==> config.mk <==
export PLATFORM = ihp-sg13g2
export DESIGN_NAME = mpc_inflight_tracker_flat
export DESIGN_NICKNAME = d
export VERILOG_FILES = /design/src/rtl/mpc_inflight_tracker_pkg.sv /design/src/rtl/mpc_inflight_tracker_if.sv /design/src/rtl/mpc_inflight_tracker_entry.sv /design/src/rtl/mpc_inflight_tracker.sv /design/src/flat_wrapper.sv
export SDC_FILE = /design/constraint.sdc
export NUM_CORES = 1
export LEC_CHECK = 0
export ABC_CLOCK_PERIOD_IN_PS = 3250
export BUFFER_PORTS_ARGS = -buffer_cell sg13g2_buf_4
export CORE_UTILIZATION = 44
export CTS_CLUSTER_DIAMETER = 80
export DETAILED_ROUTE_END_ITERATION = 12
export GPL_TIMING_DRIVEN = 0
export PLACE_DENSITY = 0.7
export SLEW_MARGIN = 20
export SYNTH_ARGS = -nofsm -noshare
export SYNTH_HDL_FRONTEND = slang
export SYNTH_HIERARCHICAL = 1
export SYNTH_SLANG_ARGS = --single-unit
==> constraint.sdc <==
create_clock -name clk -period 3.25 [get_ports clk]
set_input_delay 0.975 -clock clk [delete_from_list [all_inputs] [get_ports clk]]
set_output_delay 0.975 -clock clk [all_outputs]
set_load 0.01 [all_outputs]
==> src/rtl/mpc_inflight_tracker_pkg.sv <==
// Shared types and configuration helpers for the in-flight refill tracker.
// Cache geometry is carried as a packed config struct built from user-level settings.
package mpc_inflight_tracker_pkg;

    typedef struct packed {
        int unsigned sets;
        int unsigned ways;
        int unsigned clWidth;
        int unsigned clWordWidth;
    } mpc_user_cfg_t;

    typedef struct packed {
        int unsigned sets;
        int unsigned ways;
        int unsigned setWidth;
        int unsigned wayIndexWidth;
        int unsigned nlineWidth;
        int unsigned clWidth;
        int unsigned clWordWidth;
    } mpc_cfg_t;

    localparam mpc_user_cfg_t MpcDefaultUserCfg = '{
        sets: 8, ways: 4, clWidth: 128, clWordWidth: 64
    };

    typedef enum logic [1:0] {
        IFL_IDLE = 2'd0,
        IFL_PEND = 2'd1,
        IFL_FILL = 2'd2
    } inflight_state_e;

    function automatic mpc_cfg_t mpcBuildConfig(input mpc_user_cfg_t u);
        mpc_cfg_t c;
        c.sets          = u.sets;
        c.ways          = u.ways;
        c.setWidth      = (u.sets > 1) ? $clog2(u.sets) : 1;
        c.wayIndexWidth = (u.ways > 1) ? $clog2(u.ways) : 1;
        c.nlineWidth    = c.setWidth + c.wayIndexWidth;
        c.clWidth       = u.clWidth;
        c.clWordWidth   = u.clWordWidth;
        return c;
    endfunction

    // A line narrower than one memctl word still takes a single beat.
    function automatic int mpcBeatsPerLine(input mpc_cfg_t c);
        if (c.clWordWidth == 0 || c.clWidth <= c.clWordWidth) return 1;
        return int'(c.clWidth / c.clWordWidth);
    endfunction

endpackage

==> src/rtl/mpc_inflight_tracker_if.sv <==
// Bundle of HTU allocation/lookup and memctl refill signals around the tracker.
// master drives requests and beats; slave is the tracker itself.
interface mpc_inflight_tracker_if #(
    parameter int SetW      = 3,
    parameter int WayW      = 2,
    parameter int NumLookup = 2,
    parameter int CntW      = 3
);
    localparam int NlineW = SetW + WayW;

    logic                 alloc_valid;
    logic                 alloc_ready;
    logic [SetW-1:0]      alloc_set;
    logic [WayW-1:0]      alloc_way;
    logic [SetW-1:0]      lookup_set [NumLookup];
    logic [WayW-1:0]      lookup_way [NumLookup];
    logic [NumLookup-1:0] inflight_flg;
    logic                 memctl_refill_valid;
    logic [NlineW-1:0]    memctl_refill_id;
    logic                 refill_done_valid;
    logic [NlineW-1:0]    refill_done_id;
    logic [CntW-1:0]      outstanding_cnt;
    logic                 err_dup_alloc;
    logic                 err_stray_beat;

    modport master (
        output alloc_valid, alloc_set, alloc_way, lookup_set, lookup_way,
               memctl_refill_valid, memctl_refill_id,
        input  alloc_ready, inflight_flg, refill_done_valid, refill_done_id,
               outstanding_cnt, err_dup_alloc, err_stray_beat
    );

    modport slave (
        input  alloc_valid, alloc_set, alloc_way, lookup_set, lookup_way,
               memctl_refill_valid, memctl_refill_id,
        output alloc_ready, inflight_flg, refill_done_valid, refill_done_id,
               outstanding_cnt, err_dup_alloc, err_stray_beat
    );

endinterface

==> src/rtl/mpc_inflight_tracker_entry.sv <==
// State of one cache line's refill: IDLE/PEND/FILL plus a beat counter.
// done/err outputs are registered one-cycle pulses; fin_o flags the final beat combinationally.
module mpc_inflight_tracker_entry
    import mpc_inflight_tracker_pkg::*;
#(
    parameter int BeatsPerLine = 2
) (
    input  logic clk,
    input  logic rst,
    input  logic alloc_i,
    input  logic beat_i,
    output logic busy_o,
    output logic fin_o,
    output logic done_o,
    output logic err_dup_o,
    output logic err_stray_o
);
    localparam int              BeatW    = (BeatsPerLine > 1) ? $clog2(BeatsPerLine) : 1;
    localparam logic [BeatW-1:0] LastBeat = BeatW'(BeatsPerLine - 1);

    inflight_state_e  state_q, state_d;
    logic [BeatW-1:0] beat_q, beat_d;
    logic             done_q, done_d;
    logic             dup_q, dup_d;
    logic             stray_q, stray_d;

    always_ff @(posedge clk or posedge rst) begin
        if (rst) begin
            state_q <= IFL_IDLE;
            beat_q  <= '0;
            done_q  <= 1'b0;
            dup_q   <= 1'b0;
            stray_q <= 1'b0;
        end else begin
            state_q <= state_d;
            beat_q  <= beat_d;
            done_q  <= done_d;
            dup_q   <= dup_d;
            stray_q <= stray_d;
        end
    end

    // An alloc and a beat in the same cycle are both judged against the current state.
    always_comb begin
        state_d = state_q;
        beat_d  = beat_q;
        done_d  = 1'b0;
        dup_d   = 1'b0;
        stray_d = 1'b0;
        fin_o   = 1'b0;
        unique case (state_q)
            IFL_IDLE: begin
                if (alloc_i) state_d = IFL_PEND;
                if (beat_i)  stray_d = 1'b1;
            end
            IFL_PEND, IFL_FILL: begin
                if (alloc_i) dup_d = 1'b1;
                if (beat_i) begin
                    if (beat_q == LastBeat) begin
                        fin_o   = 1'b1;
                        beat_d  = '0;
                        state_d = IFL_IDLE;
                        done_d  = 1'b1;
                    end else begin
                        beat_d  = beat_q + BeatW'(1);
                        state_d = IFL_FILL;
                    end
                end
            end
            default: begin
                state_d = IFL_IDLE;
                beat_d  = '0;
            end
        endcase
    end

    assign busy_o      = (state_q != IFL_IDLE);
    assign done_o      = done_q;
    assign err_dup_o   = dup_q;
    assign err_stray_o = stray_q;

endmodule

==> src/rtl/mpc_inflight_tracker.sv <==
// Tracks every (set,way) with an outstanding memctl refill so the HTU can stall hits on it.
// One entry per line, N combinational lookup ports, bounded outstanding count with backpressure.
module mpc_inflight_tracker
    import mpc_inflight_tracker_pkg::*;
#(
    parameter mpc_cfg_t Cfg             = mpcBuildConfig(MpcDefaultUserCfg),
    parameter type      setWidth_t      = logic [Cfg.setWidth-1:0],
    parameter type      wayIndexWidth_t = logic [Cfg.wayIndexWidth-1:0],
    parameter type      nlineWidth_t    = logic [Cfg.nlineWidth-1:0],
    parameter int       NumLookup       = 2,
    parameter int       MaxOutstanding  = 4,
    parameter int       BeatsPerLine    = mpcBeatsPerLine(Cfg)
) (
    input logic                   clk,
    input logic                   rst,
    mpc_inflight_tracker_if.slave bus
);
    localparam int Sets       = int'(Cfg.sets);
    localparam int Ways       = int'(Cfg.ways);
    localparam int SetW       = int'(Cfg.setWidth);
    localparam int NlineW     = int'(Cfg.nlineWidth);
    localparam int NumEntries = Sets * Ways;
    localparam int CntW       = $clog2(MaxOutstanding + 1);

    logic [NumEntries-1:0]                ent_alloc, ent_beat;
    logic [NumEntries-1:0]                busy, fin, done, err_dup, err_stray;
    logic [NumLookup-1:0][NumEntries-1:0] hit;
    logic [NlineW-1:0][NumEntries-1:0]    id_mask;
    logic [CntW-1:0]                      cnt_q, cnt_d;
    logic                                 alloc_fire, alloc_new, fin_any;
    nlineWidth_t                          beat_id;
    setWidth_t                            beat_set;
    wayIndexWidth_t                       beat_way;

    // Ready depends only on the registered count, so a completion frees the slot one cycle later.
    assign bus.alloc_ready = (cnt_q < CntW'(MaxOutstanding));
    assign alloc_fire      = bus.alloc_valid && bus.alloc_ready;

    assign beat_id  = bus.memctl_refill_id;
    assign beat_set = beat_id[SetW-1:0];
    assign beat_way = beat_id[NlineW-1:SetW];

    for (genvar gw = 0; gw < Ways; gw++) begin : g_way
        for (genvar gs = 0; gs < Sets; gs++) begin : g_set
            localparam int          Idx     = gw * Sets + gs;
            localparam nlineWidth_t EntryId = {wayIndexWidth_t'(gw), setWidth_t'(gs)};

            assign ent_alloc[Idx] = alloc_fire
                                    && (bus.alloc_way == wayIndexWidth_t'(gw))
                                    && (bus.alloc_set == setWidth_t'(gs));
            assign ent_beat[Idx]  = bus.memctl_refill_valid
                                    && (beat_way == wayIndexWidth_t'(gw))
                                    && (beat_set == setWidth_t'(gs));

            mpc_inflight_tracker_entry #(
                .BeatsPerLine(BeatsPerLine)
            ) u_entry (
                .clk        (clk),
                .rst        (rst),
                .alloc_i    (ent_alloc[Idx]),
                .beat_i     (ent_beat[Idx]),
                .busy_o     (busy[Idx]),
                .fin_o      (fin[Idx]),
                .done_o     (done[Idx]),
                .err_dup_o  (err_dup[Idx]),
                .err_stray_o(err_stray[Idx])
            );

            for (genvar gp = 0; gp < NumLookup; gp++) begin : g_hit
                assign hit[gp][Idx] = busy[Idx]
                                      && (bus.lookup_way[gp] == wayIndexWidth_t'(gw))
                                      && (bus.lookup_set[gp] == setWidth_t'(gs));
            end

            // At most one entry completes per cycle, so OR-ing masked ids is a one-hot mux.
            for (genvar gb = 0; gb < NlineW; gb++) begin : g_id
                assign id_mask[gb][Idx] = done[Idx] & EntryId[gb];
            end
        end
    end

    for (genvar gp = 0; gp < NumLookup; gp++) begin : g_lookup
        assign bus.inflight_flg[gp] = |hit[gp];
    end

    for (genvar gb = 0; gb < NlineW; gb++) begin : g_done_id
        assign bus.refill_done_id[gb] = |id_mask[gb];
    end

    assign bus.refill_done_valid = |done;
    assign bus.err_dup_alloc     = |err_dup;
    assign bus.err_stray_beat    = |err_stray;

    // Only allocs into idle entries add to the count; the count equals the number of busy entries.
    assign alloc_new = |(ent_alloc & ~busy);
    assign fin_any   = |fin;

    always_comb begin
        cnt_d = cnt_q;
        if (alloc_new && !fin_any)      cnt_d = cnt_q + CntW'(1);
        else if (!alloc_new && fin_any) cnt_d = cnt_q - CntW'(1);
    end

    always_ff @(posedge clk or posedge rst) begin
        if (rst) cnt_q <= '0;
        else     cnt_q <= cnt_d;
    end

    assign bus.outstanding_cnt = cnt_q;

endmodule

==> src/flat_wrapper.sv <==
// flat-port wrapper written by rule: the top's interface ports become plain ports
module mpc_inflight_tracker_flat import mpc_inflight_tracker_pkg::*;
#(
    parameter mpc_cfg_t Cfg             = mpcBuildConfig(MpcDefaultUserCfg),
    parameter type      setWidth_t      = logic [Cfg.setWidth-1:0],
    parameter type      wayIndexWidth_t = logic [Cfg.wayIndexWidth-1:0],
    parameter type      nlineWidth_t    = logic [Cfg.nlineWidth-1:0],
    parameter int       NumLookup       = 2,
    parameter int       MaxOutstanding  = 4,
    parameter int       BeatsPerLine    = mpcBeatsPerLine(Cfg)
)
  (clk, rst, bus_alloc_valid, bus_alloc_set, bus_alloc_way, bus_lookup_set, bus_lookup_way, bus_memctl_refill_valid, bus_memctl_refill_id, bus_alloc_ready, bus_inflight_flg, bus_refill_done_valid, bus_refill_done_id, bus_outstanding_cnt, bus_err_dup_alloc, bus_err_stray_beat);
  mpc_inflight_tracker_if #(.SetW(3), .WayW(2), .NumLookup(NumLookup), .CntW(3)) bus_i ();
  input logic clk;
  input logic rst;
  input wire logic [$bits(bus_i.alloc_valid)-1:0] bus_alloc_valid;
  input wire logic [$bits(bus_i.alloc_set)-1:0] bus_alloc_set;
  input wire logic [$bits(bus_i.alloc_way)-1:0] bus_alloc_way;
  input wire logic [$bits(bus_i.lookup_set)-1:0] bus_lookup_set;
  input wire logic [$bits(bus_i.lookup_way)-1:0] bus_lookup_way;
  input wire logic [$bits(bus_i.memctl_refill_valid)-1:0] bus_memctl_refill_valid;
  input wire logic [$bits(bus_i.memctl_refill_id)-1:0] bus_memctl_refill_id;
  output wire logic [$bits(bus_i.alloc_ready)-1:0] bus_alloc_ready;
  output wire logic [$bits(bus_i.inflight_flg)-1:0] bus_inflight_flg;
  output wire logic [$bits(bus_i.refill_done_valid)-1:0] bus_refill_done_valid;
  output wire logic [$bits(bus_i.refill_done_id)-1:0] bus_refill_done_id;
  output wire logic [$bits(bus_i.outstanding_cnt)-1:0] bus_outstanding_cnt;
  output wire logic [$bits(bus_i.err_dup_alloc)-1:0] bus_err_dup_alloc;
  output wire logic [$bits(bus_i.err_stray_beat)-1:0] bus_err_stray_beat;
  assign bus_i.alloc_valid = bus_alloc_valid;
  assign bus_i.alloc_set = bus_alloc_set;
  assign bus_i.alloc_way = bus_alloc_way;
  assign bus_i.lookup_set = {>>{bus_lookup_set}};
  assign bus_i.lookup_way = {>>{bus_lookup_way}};
  assign bus_i.memctl_refill_valid = bus_memctl_refill_valid;
  assign bus_i.memctl_refill_id = bus_memctl_refill_id;
  assign bus_alloc_ready = bus_i.alloc_ready;
  assign bus_inflight_flg = bus_i.inflight_flg;
  assign bus_refill_done_valid = bus_i.refill_done_valid;
  assign bus_refill_done_id = bus_i.refill_done_id;
  assign bus_outstanding_cnt = bus_i.outstanding_cnt;
  assign bus_err_dup_alloc = bus_i.err_dup_alloc;
  assign bus_err_stray_beat = bus_i.err_stray_beat;
  mpc_inflight_tracker #(.Cfg(Cfg), .setWidth_t(setWidth_t), .wayIndexWidth_t(wayIndexWidth_t), .nlineWidth_t(nlineWidth_t), .NumLookup(NumLookup), .MaxOutstanding(MaxOutstanding), .BeatsPerLine(BeatsPerLine)) u_core (.clk(clk), .rst(rst), .bus(bus_i));
endmodule
==> results of run 1 <==
[kinds of logic (layout without fill, tap and decap cells)]
group / count (synthesis) / in the layout
xor gates and xnor gates: 35 / 35
muxes: 25 / 25
AOI/OAI and AO/OA: 177 / 177
buffers and inverters: 124 / 226
DFF: 195 / 195
and+or+nand+nor: 586 / 586
[flip-flops by register name (all words and copies together), names as in the netlist]
| name | cells |
|---|---|
| u_core/bus.outstanding_cnt | 3 |
| u_core/g_way.g_set.u_entry/err_stray_o | 32 |
| u_core/g_way.g_set.u_entry/done_o | 32 |
| u_core/g_way.g_set.u_entry/err_dup_o | 32 |
| u_core/g_way.g_set.u_entry/beat_q | 32 |
| u_core/g_way.g_set.u_entry/state_q | 64 |
[path summary, 6_finish.rpt]
check	start	endpoint	depth (start not counted)
max in group asynchronous	rst	u_core/g_way[1].g_set[2].u_entry/beat_q	5
max	bus_lookup_set[1]	bus_inflight_flg[1]	10
min	u_core/g_way[1].g_set[3].u_entry/beat_q	u_core/g_way[1].g_set[3].u_entry/beat_q	2
min in group asynchronous	rst	u_core/g_way[3].g_set[6].u_entry/state_q[1]	3
max reg2reg	u_core/g_way[3].g_set[3].u_entry/state_q[0]	u_core/bus.outstanding_cnt[1]	11
min reg2reg	u_core/g_way[1].g_set[3].u_entry/beat_q	u_core/g_way[1].g_set[3].u_entry/beat_q	2
[worst reg2reg max path, stage by stage, from the launching register on]
cell      delay (ns)
dfrbpq_1        0.19
buf_8           0.08
buf_1           0.15
xor2_1          0.12
and3_1          0.13
nor4_1          0.29
nand4_1         0.25
nor2_1          0.20
or2_1           0.15
nor3_1          0.06
and3_1          0.09
a221oi_1        0.09
[final cells by class]
cell class | count | area (sq um)
Fill cell | 2372 | 21200
Sequential cell | 195 | 9553
Multi-Input combinational cell | 823 | 8174
Clock buffer | 49 | 1504
Inverter | 104 | 736.6
Timing Repair Buffer | 50 | 589.7
Buffer | 20 | 257.6
Clock inverter | 3 | 16.33
[cells in the mapped netlist (2+ instances only)]
cell type and count:
dfrbpq_1 195, nand2_1 134, nor2_1 86, a21oi_1 78, inv_1 72, and2_1 70
nor3_1 51, nor2b_1 45, o21ai_1 44, nand2b_1 43, nor4_1 43, a221oi_1 36
xor2_1 34, or2_2 32, inv_4 31, or4_1 31, mux2_1 23, a22oi_1 15
nand3_1 15, buf_1 9, or2_1 9, nand4_1 8, nand3b_1 7, buf_8 6
buf_2 4, nand2b_2 3, a21o_1 2, a21oi_2 2, and3_1 2, mux4_1 2
nor2_2 2
[metal layers]
metal / global-route usage, % / wire [microns]
Metal3: 14.62 / 17800
Metal4: 0.4878 / 2412
Metal2: 21.76 / 18890
Metal5: 0 / 105
[metrics by stage]
stage          cell area [sq um]  total power, mW
2_1_floorplan              18720            4.886
6_report                   20830            7.473
5_1_grt                    20830            7.736
4_1_cts                    20830            7.464
3_5_place_dp               19310            5.268
3_3_place_gp               19170            5.227
[power by group]
group	switching [mW]	internal [mW]	total [mW]
sequential	0.357	3.71	4.07
combinational	0.602	0.607	1.21
clock	0.733	1.46	2.20
total	1.69	5.78	7.47
==> results.yml, run 1 <==
layout:
  antenna_cells: 0
  syn2layout_area_growth_pct: 11.29
  mostFrequentLayoutCell: "dfrbpq_1"
  final_util_pct: 49.56
  fin_nets: 1267
  fin_cells: 1244
  mostFrequentLayoutCells: "dfrbpq_1, nand2_1, nor2_1, a21oi_1, inv_1"
  drive_gt1_share_pct: 13.59
drt:
  drtIter0Drc: 693
  vias: 8683
  post_drt_via_cell_ratio: 6.980
  final_antenna_net_count: 0
  wl_per_cell_microns: 31.52
  dr.pass1.iters: 5
  route.detailed.drc: 0
  drt_wl_total_microns: 39210
global_routing:
  grt_antenna_before_repair: 0
  grt_overflow_total: 0
  grt_max_degree: 17
  grt_pass1_vias: 8340
  grtUsageTotal_pct: 9.030
  grt_pass1_wl_microns: 59390
synthesis:
  avgSynthCellArea_sq_um: 16.39
  syn_nets: 1166
  synth_compound_area_share_pct: 9.865
  synth_warnings: 36
  synth_area_leader_cell: "dfrbpq_1"
  ys.flop_type: "dfrbpq_1"
  synthXorXnorAreaFrac_pct: 2.714
  syn_inst: 1142
  synth-simple-area-share_pct: 28.43
  synth_comb_area_leader: "simple AND/OR/NAND/NOR gates"
  synth_area_sq_um: 18720
  muxShareOfSynthArea_pct: 2.637
  ys_seq_elements: 195
  seq_area_frac_synth_pct: 51.04
  ys_types: 39
  synth_area_leaders: "dfrbpq_1, nand2_1, a21oi_1, and2_1, nor2_1"
  yosysTopAreaCellShare_pct: 51.04
hold_path:
  hold_class: "reg -> reg"
floorplan:
  die_w_microns: 241.3
  rows: 54
  fp.dieArea_sq_um: 58200
  core_sq_um: 42030
  ios: 38
  n_tap_cell: 0
  die_height_microns: 241.3
  initial_utilization_pct: 44.53
clock_network:
  cts_inserted_buffers: 49
  hold_buffers: 0
  cts_max_path_buffers: 3
  numClockSinks: 195
  cts_resized: 0
  cts_setup_buffers: 0
  htree_levels: 5
  clkTransAtPathRegs_ns: 0.03
  cts_tree: "built"
  clock_latency_ns: 0.38
  cts_root_buffer: "buf_8"
placed_design:
  place_hpwl_microns: 30250
  pre_cts_slack_ns: 0.1100
  portBuffers: 31
  gp_congestion: 0.4742
  post-place-cells: 1192
critical_path:
  crit_buf_inv: 4
  end_kind: "primary output"
  path_max_fanout: 8
  worstPathArrival_ns: 2.15
  max_stage_delay_ns: 0.21
  reg2reg_setup_slack_ns: 1.32
  worstPathRequired_ns: 2.27
  startpoint_type: "input port"
  crit_type: "in -> out"
  cp_cell_sequence: "buf_4 -> buf_1 -> buf_1 -> mux2_1 -> a22oi_1 -> o21ai_1 -> a21oi_1 -> a21oi_1 -> a21o_1 -> buf_4"
  critPathTopFamily: "compound AO/OA/AOI/OAI gates"
  crit_slowest_cell: "mux2_1"
timing:
  fin_crit_sh_pct: 96.06
  hold_viol: 0
  max-slew-margin-rel_pct: 79.92
  drv_fanout: 1
  rsz0062_at_grt: "false"
  final.setup.worst_slack_ns: 0.1280
  fin_tns_setup_ns: 0
  min_period_ns: 3.122
  drv_slew: 0
  whs_ns: 0.3125
  tightest_slew_ns: 0.5035
  fin_skew_ns: 0.005605
  setup_viol: 0
  fmax_mhz: 320.3
pwr:
  power.density_nw_per_um2: 358.8
  cellLeakagePower_nw: 1454
  ir_drop_mv: 7.005
outcome:
  outcome: "finished, violations left"
  violations: "max-fanout violations"
flow_run:
  max_cap_violations: 0
No activity file was read; power rests on OpenSTA's default activity.
==> run 2: changes to the inputs <==
--- a/config.mk
+++ b/config.mk
@@ -5,13 +5,15 @@
 export SDC_FILE = /design/constraint.sdc
 export NUM_CORES = 1
 export LEC_CHECK = 0
+export ABC_AREA = 1
 export ABC_CLOCK_PERIOD_IN_PS = 3250
-export BUFFER_PORTS_ARGS = -buffer_cell sg13g2_buf_4
+export BUFFER_PORTS_ARGS = -buffer_cell sg13g2_buf_2
 export CORE_UTILIZATION = 44
 export CTS_CLUSTER_DIAMETER = 80
 export DETAILED_ROUTE_END_ITERATION = 12
 export GPL_TIMING_DRIVEN = 0
 export PLACE_DENSITY = 0.7
+export REMOVE_ABC_BUFFERS = 1
 export SLEW_MARGIN = 20
 export SYNTH_ARGS = -nofsm -noshare
 export SYNTH_HDL_FRONTEND = slang
==> run 2 against run 1 <==
The run still ends with max-fanout violations unresolved. Die area decreased by 2.4%. Sequential power decreased by 20%. First-iteration DRC count decreased by 1.7%. Clock skew increased by 0.0015 ns. Sequential share of layout area increased by 1.7 points. Flip-flop and latch count unchanged. Worst setup slack got worse by 0.018 ns. Clock power about the same. Synthesized cell count increased by 5.5%. Via count decreased by 2.9%. Area after synthesis decreased by 2.8%. Routed wire length decreased by 5.0%. Critical path type unchanged. Critical endpoint unchanged. Largest cell class unchanged.
==> results.yml, run 2 <==
floorplan:
  die_height_microns: 238.3
  core_sq_um: 40580
  ios: 38
  initial_utilization_pct: 44.81
  die_w_microns: 238.3
  n_tap_cell: 0
  rows: 53
  fp.dieArea_sq_um: 56780
global_routing:
  grt_antenna_before_repair: 0
  grt_pass1_wl_microns: 56700
  grt_overflow_total: 0
  grtUsageTotal_pct: 8.643
  grt_max_degree: 17
  grt_pass1_vias: 8332
pwr:
  switching_power_uw: 822.1
  ir_drop_mv: 5.505
  p_int_mw: 4.733
  p_comb_share_pct: 2.0
  power.density_nw_per_um2: 276.8
  finalPower_mw: 5.557
  p_clk_share_pct: 39.5
  cellLeakagePower_nw: 1385
  p_sw_share_pct: 14.79
  power_frac_seq_pct: 58.4
layout:
  fin_nets: 1322
  antenna_cells: 0
  drive_gt1_share_pct: 20.32
  final_util_pct: 49.47
  multiInputGateArea_sq_um: 7136
  mostFrequentLayoutCell: "nor2_1"
  final_area_sq_um: 20080
  syn2layout_area_growth_pct: 10.41
  largest_reg_flops: 64
  regArea_sq_um: 9553
  nFillCells: 2332
  regMostFlops: "u_core/g_way.g_set.u_entry/state_q"
  fin_cells: 1299
  mostFrequentLayoutCells: "nor2_1, dfrbpq_1, inv_1, o21ai_1, nand2_2"
clock_network:
  cts_max_path_buffers: 3
  cts_inserted_buffers: 49
  hold_buffers: 0
  cts_resized: 0
  clock_latency_ns: 0.38
  htree_levels: 5
  cts_tree: "built"
  cts_root_buffer: "buf_8"
  numClockSinks: 195
  cts_setup_buffers: 0
  clkTransAtPathRegs_ns: 0.03
drt:
  final_antenna_net_count: 0
  route.detailed.drc: 0
  wl_per_cell_microns: 28.67
  drt_wl_total_microns: 37250
  vias: 8428
  dr.pass1.iters: 4
  post_drt_via_cell_ratio: 6.488
  drtIter0Drc: 681
hold_path:
  hold_class: "reg -> reg"
  whs_path_depth: 2
timing:
  hold_viol: 0
  setup_viol: 0
  drv_fanout: 1
  fin_tns_setup_ns: 0
  min_period_ns: 3.140
  tightest_slew_ns: 0.5400
  drv_slew: 0
  rsz0062_at_grt: "false"
  max-slew-margin-rel_pct: 78.46
  fin_crit_sh_pct: 96.62
  fmax_mhz: 318.5
  fin_skew_ns: 0.007056
critical_path:
  end_kind: "primary output"
  startpoint_type: "input port"
  worstPathArrival_ns: 2.17
  crit_cells: 9
  crit_slowest_cell: "nor3_1"
  crit_top_cell: "buf_2"
  cp_cell_sequence: "buf_2 -> inv_1 -> nor3_1 -> a22oi_1 -> and2_1 -> nand4_1 -> nand2_1 -> o21ai_1 -> buf_2"
  crit_type: "in -> out"
  worstPathRequired_ns: 2.27
  path_max_fanout: 5
  r2r_cells: 14
  critPathTopFamily: "simple AND/OR/NAND/NOR gates"
  crit_buf_inv: 3
  max_stage_delay_ns: 0.27
synthesis:
  yosysTopAreaCellShare_pct: 52.54
  syn_inst: 1205
  synth_area_sq_um: 18180
  ys.flop_type: "dfrbpq_1"
  synth_warnings: 36
  synth_area_leader_cell: "dfrbpq_1"
  ys_types: 27
  avgSynthCellArea_sq_um: 15.09
  synth_area_leaders: "dfrbpq_1, nor2_1, o21ai_1, inv_1, nand2_2"
  synth_most_common_cell: "nor2_1"
  seq_area_frac_synth_pct: 52.54
  ys_top_cells_by_count: "nor2_1, dfrbpq_1, inv_1, o21ai_1, nand2_2"
  ys_seq_elements: 195
outcome:
  violations: "max-fanout violations"
  outcome: "finished, violations left"
flow_run:
  max_cap_violations: 0
placed_design:
  gp_congestion: 0.4696
  dpl-instance-area_sq_um: 18560
  place_hpwl_microns: 29280
  post-place-cells: 1247
  portBuffers: 37
-- run 2: cell types whose count changed after synthesis, sizes merged, moves of 34 or more --
cell	change
and2	-69
nand2b	-46
xor2	-34
o21ai	+53
a21oi	-42
nor2	+191
inv	+119
nor2b	-42
nand3b	+41
or2	-35
nand3	+55
-- run 2: per-layer routing --
metal	wire length, microns	vias up	track usage [%]
Metal1	-	4257	-
Metal2	18890	3872	21.52
Metal3	15950	295	13.27
Metal4	2369	4	0.7290
Metal5	42	-	0
-- run 2: per-stage QoR --
step / hold WS (ns) / setup slack [ns]
after global placement: 0.2888 / 0.2009
final: 0.3062 / 0.1098
after CTS: 0.3032 / 0.1611
after detailed placement: 0.2971 / 0.1656
after floorplan: 0.2769 / 0.6925
after global routing: 0.3286 / 0.03410
-- run 2: final timing paths --
path | startpoint | slack (ns) | to
hold reg to reg | u_core/g_way[3].g_set[3].u_entry/beat_q | 0.31 | u_core/g_way[3].g_set[3].u_entry/beat_q
setup reg to reg | u_core/g_way[1].g_set[2].u_entry/state_q[1] | 1.49 | u_core/bus.outstanding_cnt[2]
setup / recovery | bus_lookup_set[2] | 0.11 | bus_inflight_flg[1]
hold / removal | u_core/g_way[3].g_set[3].u_entry/beat_q | 0.31 | u_core/g_way[3].g_set[3].u_entry/beat_q
min in group asynchronous | rst | 1.11 | u_core/g_way[2].g_set[5].u_entry/done_o
max in group asynchronous | rst | 1.65 | u_core/g_way[2].g_set[1].u_entry/err_dup_o
-- run 2: final cells by class --
type,count,share of cell area [%]
clock inverter,3,0.08134
inverter,223,7.302
sequential,195,47.58
clock buffer,49,7.492
timing repair buffer,46,1.997
multi-input combinational,783,35.54
-- run 2: cells by family (layout without fill, tap and decap cells) --
kind of cell / Yosys count / after routing / share of synthesized area [%]
and+or+nand+nor: 622 / 622 / 30.66
xor gates and xnor gates: 2 / 2 / 0.1597
AOI/OAI and AO/OA: 159 / 159 / 8.419
DFF: 195 / 195 / 52.54
buffers and inverters: 227 / 321 / 8.222
-- run 2: worst reg2reg max path, stage by stage (launching register included) --
cell	delay [ns]
dfrbpq_1	0.21
nor2_2	0.10
inv_4	0.07
nand2_2	0.05
nor2_1	0.05
nor4_1	0.28
nand2_1	0.18
nor3_1	0.12
nand2_1	0.14
inv_1	0.10
nand2_2	0.09
nand2_2	0.05
nand2_2	0.07
nor3_2	0.09
nor2_2	0.05
-- run 2: power by group through the flow --
stage | sequential, mW | clock (mW) | combinational [mW]
after floorplan | 3.28 | 0 | 0.0582
after global placement | 3.28 | 0 | 0.110
after detailed placement | 3.28 | 0 | 0.113
after CTS | 3.25 | 2.21 | 0.114
after global routing | 3.24 | 2.30 | 0.126
final | 3.25 | 2.20 | 0.114
==> run 3: changes to the inputs <==
--- a/config.mk
+++ b/config.mk
@@ -17,5 +17,4 @@
 export SLEW_MARGIN = 20
 export SYNTH_ARGS = -nofsm -noshare
 export SYNTH_HDL_FRONTEND = slang
-export SYNTH_HIERARCHICAL = 1
 export SYNTH_SLANG_ARGS = --single-unit
==> run 3 against run 2 <==
The run still ends with max-fanout violations unresolved. Utilization about the same. Combinational power rose to 9.6 times the previous value. Sequential share of layout area is 0.57 points lower. Maximum frequency rose by 6.0%. Global-route usage grew 0.88 points. First-iteration DRC count grew 0.59%. Register-to-register slack got worse by 0.33 ns. Worst setup slack improved by 0.18 ns. Worst hold slack got worse by 0.018 ns. Synthesized cell count is 2.7% higher. Via count grew 4.1%. Critical path type unchanged.
==> results.yml, run 3 <==
timing:
  drv_slew: 0
  hold_viol: 0
  whs_ns: 0.2880
  min_period_ns: 2.961
  fin_skew_ns: 0.01022
  fin_crit_sh_pct: 91.11
  rsz0062_at_grt: "false"
  drv_fanout: 1
  fin_tns_setup_ns: 0
  max-slew-margin-rel_pct: 73.52
  tightest_slew_ns: 0.6640
  final.setup.worst_slack_ns: 0.2890
  setup_viol: 0
  fmax_mhz: 337.7
floorplan:
  fp.dieArea_sq_um: 57780
  core_sq_um: 41060
  rows: 53
  die_w_microns: 240.4
  initial_utilization_pct: 45.20
  die_height_microns: 240.4
  n_tap_cell: 0
  ios: 38
global_routing:
  grt_overflow_total: 0
  grt_max_degree: 17
  grtUsageTotal_pct: 9.524
  grt_pass1_vias: 8541
  grt_pass1_wl_microns: 61620
  grt_antenna_before_repair: 0
pwr:
  p_clk_share_pct: 31.4
  power_frac_seq_pct: 53.1
  finalPower_mw: 7.003
  p_sw_share_pct: 22.73
  p_comb_share_pct: 15.6
  switching_power_mw: 1.592
  p_int_mw: 5.410
  ir_drop_mv: 6.544
  cellLeakagePower_nw: 1399
  power.density_nw_per_um2: 344.7
drt:
  dr.pass1.iters: 5
  drt_wl_total_microns: 41550
  drtIter0Drc: 685
  vias: 8772
  wl_per_cell_microns: 30.85
  dr_wl_metal4_microns: 2172
  route.detailed.drc: 0
  dr_wl_metal3_microns: 19460
  post_drt_via_cell_ratio: 6.512
  final_antenna_net_count: 0
  metal2_length_microns: 19890
synthesis:
  synth_area_leaders: "dfrbpq_1, nor2_1, nand2_1, inv_1, o21ai_1"
  seq_area_frac_synth_pct: 51.47
  yosysTopAreaCellShare_pct: 51.47
  ys.flop_type: "dfrbpq_1"
  synth-simple-area-share_pct: 30.59
  synth_warnings: 1
  synth_area_sq_um: 18560
  muxShareOfSynthArea_pct: 0.5866
  synth_compound_area_share_pct: 7.388
  synthXorXnorAreaFrac_pct: 1.955
  synth_most_common_cell: "nor2_1"
  ys_types: 32
  ys_seq_elements: 195
  synth_comb_area_leader: "simple AND/OR/NAND/NOR gates"
  ys_top_cells_by_count: "nor2_1, dfrbpq_1, nand2_1, inv_1, o21ai_1"
  syn_inst: 1238
  avgSynthCellArea_sq_um: 14.99
  synth_area_leader_cell: "dfrbpq_1"
clock_network:
  clkTransAtPathRegs_ns: 0.03
  cts_max_path_buffers: 3
  cts_root_buffer: "buf_8"
  clock_latency_ns: 0.38
  numClockSinks: 195
  cts_tree: "built"
  cts_inserted_buffers: 49
  cts_resized: 0
  cts_setup_buffers: 0
  htree_levels: 5
  hold_buffers: 0
layout:
  fin_cells: 1347
  final_area_sq_um: 20320
  final_util_pct: 49.48
  mostFrequentLayoutCells: "nor2_1, dfrbpq_1, nand2_1, inv_1, o21ai_1"
  largest_reg_flops: 64
  antenna_cells: 0
  mostFrequentLayoutCell: "nor2_1"
  regMostFlops: "u_core.g_way.g_set.u_entry.state_q"
  syn2layout_area_growth_pct: 9.473
  drive_gt1_share_pct: 13.36
  fin_nets: 1370
  nFillCells: 2384
outcome:
  violations: "max-fanout violations"
  outcome: "finished, violations left"
placed_design:
  portBuffers: 37
  pre_cts_slack_ns: 0.2715
  gp_congestion: 0.5074
  post-place-cells: 1295
  place_hpwl_microns: 33690
  dpl-instance-area_sq_um: 18800
flow_run:
  max_cap_violations: 0
critical_path:
  crit_type: "in -> out"
  worstPathArrival_ns: 1.99
  path_max_fanout: 5
  end_kind: "primary output"
  worstPathRequired_ns: 2.27
  startpoint_type: "input port"
hold_path:
  hold_class: "reg -> reg"
[run 3: cell families (layout without fill, tap and decap cells)]
family          after synthesis  count (layout)
simple gates                664             664
buf+inv                     210             319
flops                       195             195
compound gates              138             138
xor+xnor                     25              25
mux                           6               6
[run 3: per-layer routing]
metal / GRT usage, % / share of wire (%)
Metal5: 0 / 0.087
Metal2: 22.30 / 48
Metal4: 0.4381 / 5.2
Metal3: 16.00 / 47
[run 3: power by group through the flow]
stage          sequential, mW  clock, mW  combinational (mW)
3_5_place_dp             3.75          0                1.07
4_1_cts                  3.72       2.20                1.08
3_3_place_gp             3.78          0                1.03
2_1_floorplan            3.75          0               0.738
6_report                 3.72       2.20                1.09
5_1_grt                  3.73       2.30                1.21
[run 3: critical path, stage by stage]
cell	delay, ns
buf_2	0.07
inv_1	0.07
nor3_1	0.24
inv_1	0.09
nor2_1	0.09
a221oi_1	0.06
nand4_1	0.08
o21ai_1	0.07
o21ai_1	0.12
buf_2	0.12
[run 3: path summary, 6_finish.rpt]
kind,slack [ns],start,depth (start not counted),to
min in group asynchronous,1.05,rst,3,u_core.g_way[3].g_set[3].u_entry.state_q[0]
worst max register to register,1.16,u_core.bus.outstanding_cnt[2],13,u_core.bus.outstanding_cnt[1]
worst min-delay path,0.29,u_core.g_way[1].g_set[5].u_entry.beat_q,2,u_core.g_way[1].g_set[5].u_entry.beat_q
worst min register to register,0.29,u_core.g_way[1].g_set[5].u_entry.beat_q,2,u_core.g_way[1].g_set[5].u_entry.beat_q
max in group asynchronous,1.27,rst,6,u_core.g_way[0].g_set[2].u_entry.err_dup_o
worst max-delay path,0.29,bus_lookup_set[1],10,bus_inflight_flg[1]
[run 3: final cells by class]
| cell class | count | area (sq um) | area share, % |
|---|---|---|---|
| flip-flops and latches | 195 | 9553 | 47.02 |
| multi-input cells | 833 | 7521 | 37.02 |
| clock buffers | 49 | 1504 | 7.403 |
| inverters | 187 | 1076 | 5.296 |
| repair buffers | 80 | 647.7 | 3.188 |
| clock inverters | 3 | 16.33 | 0.08037 |
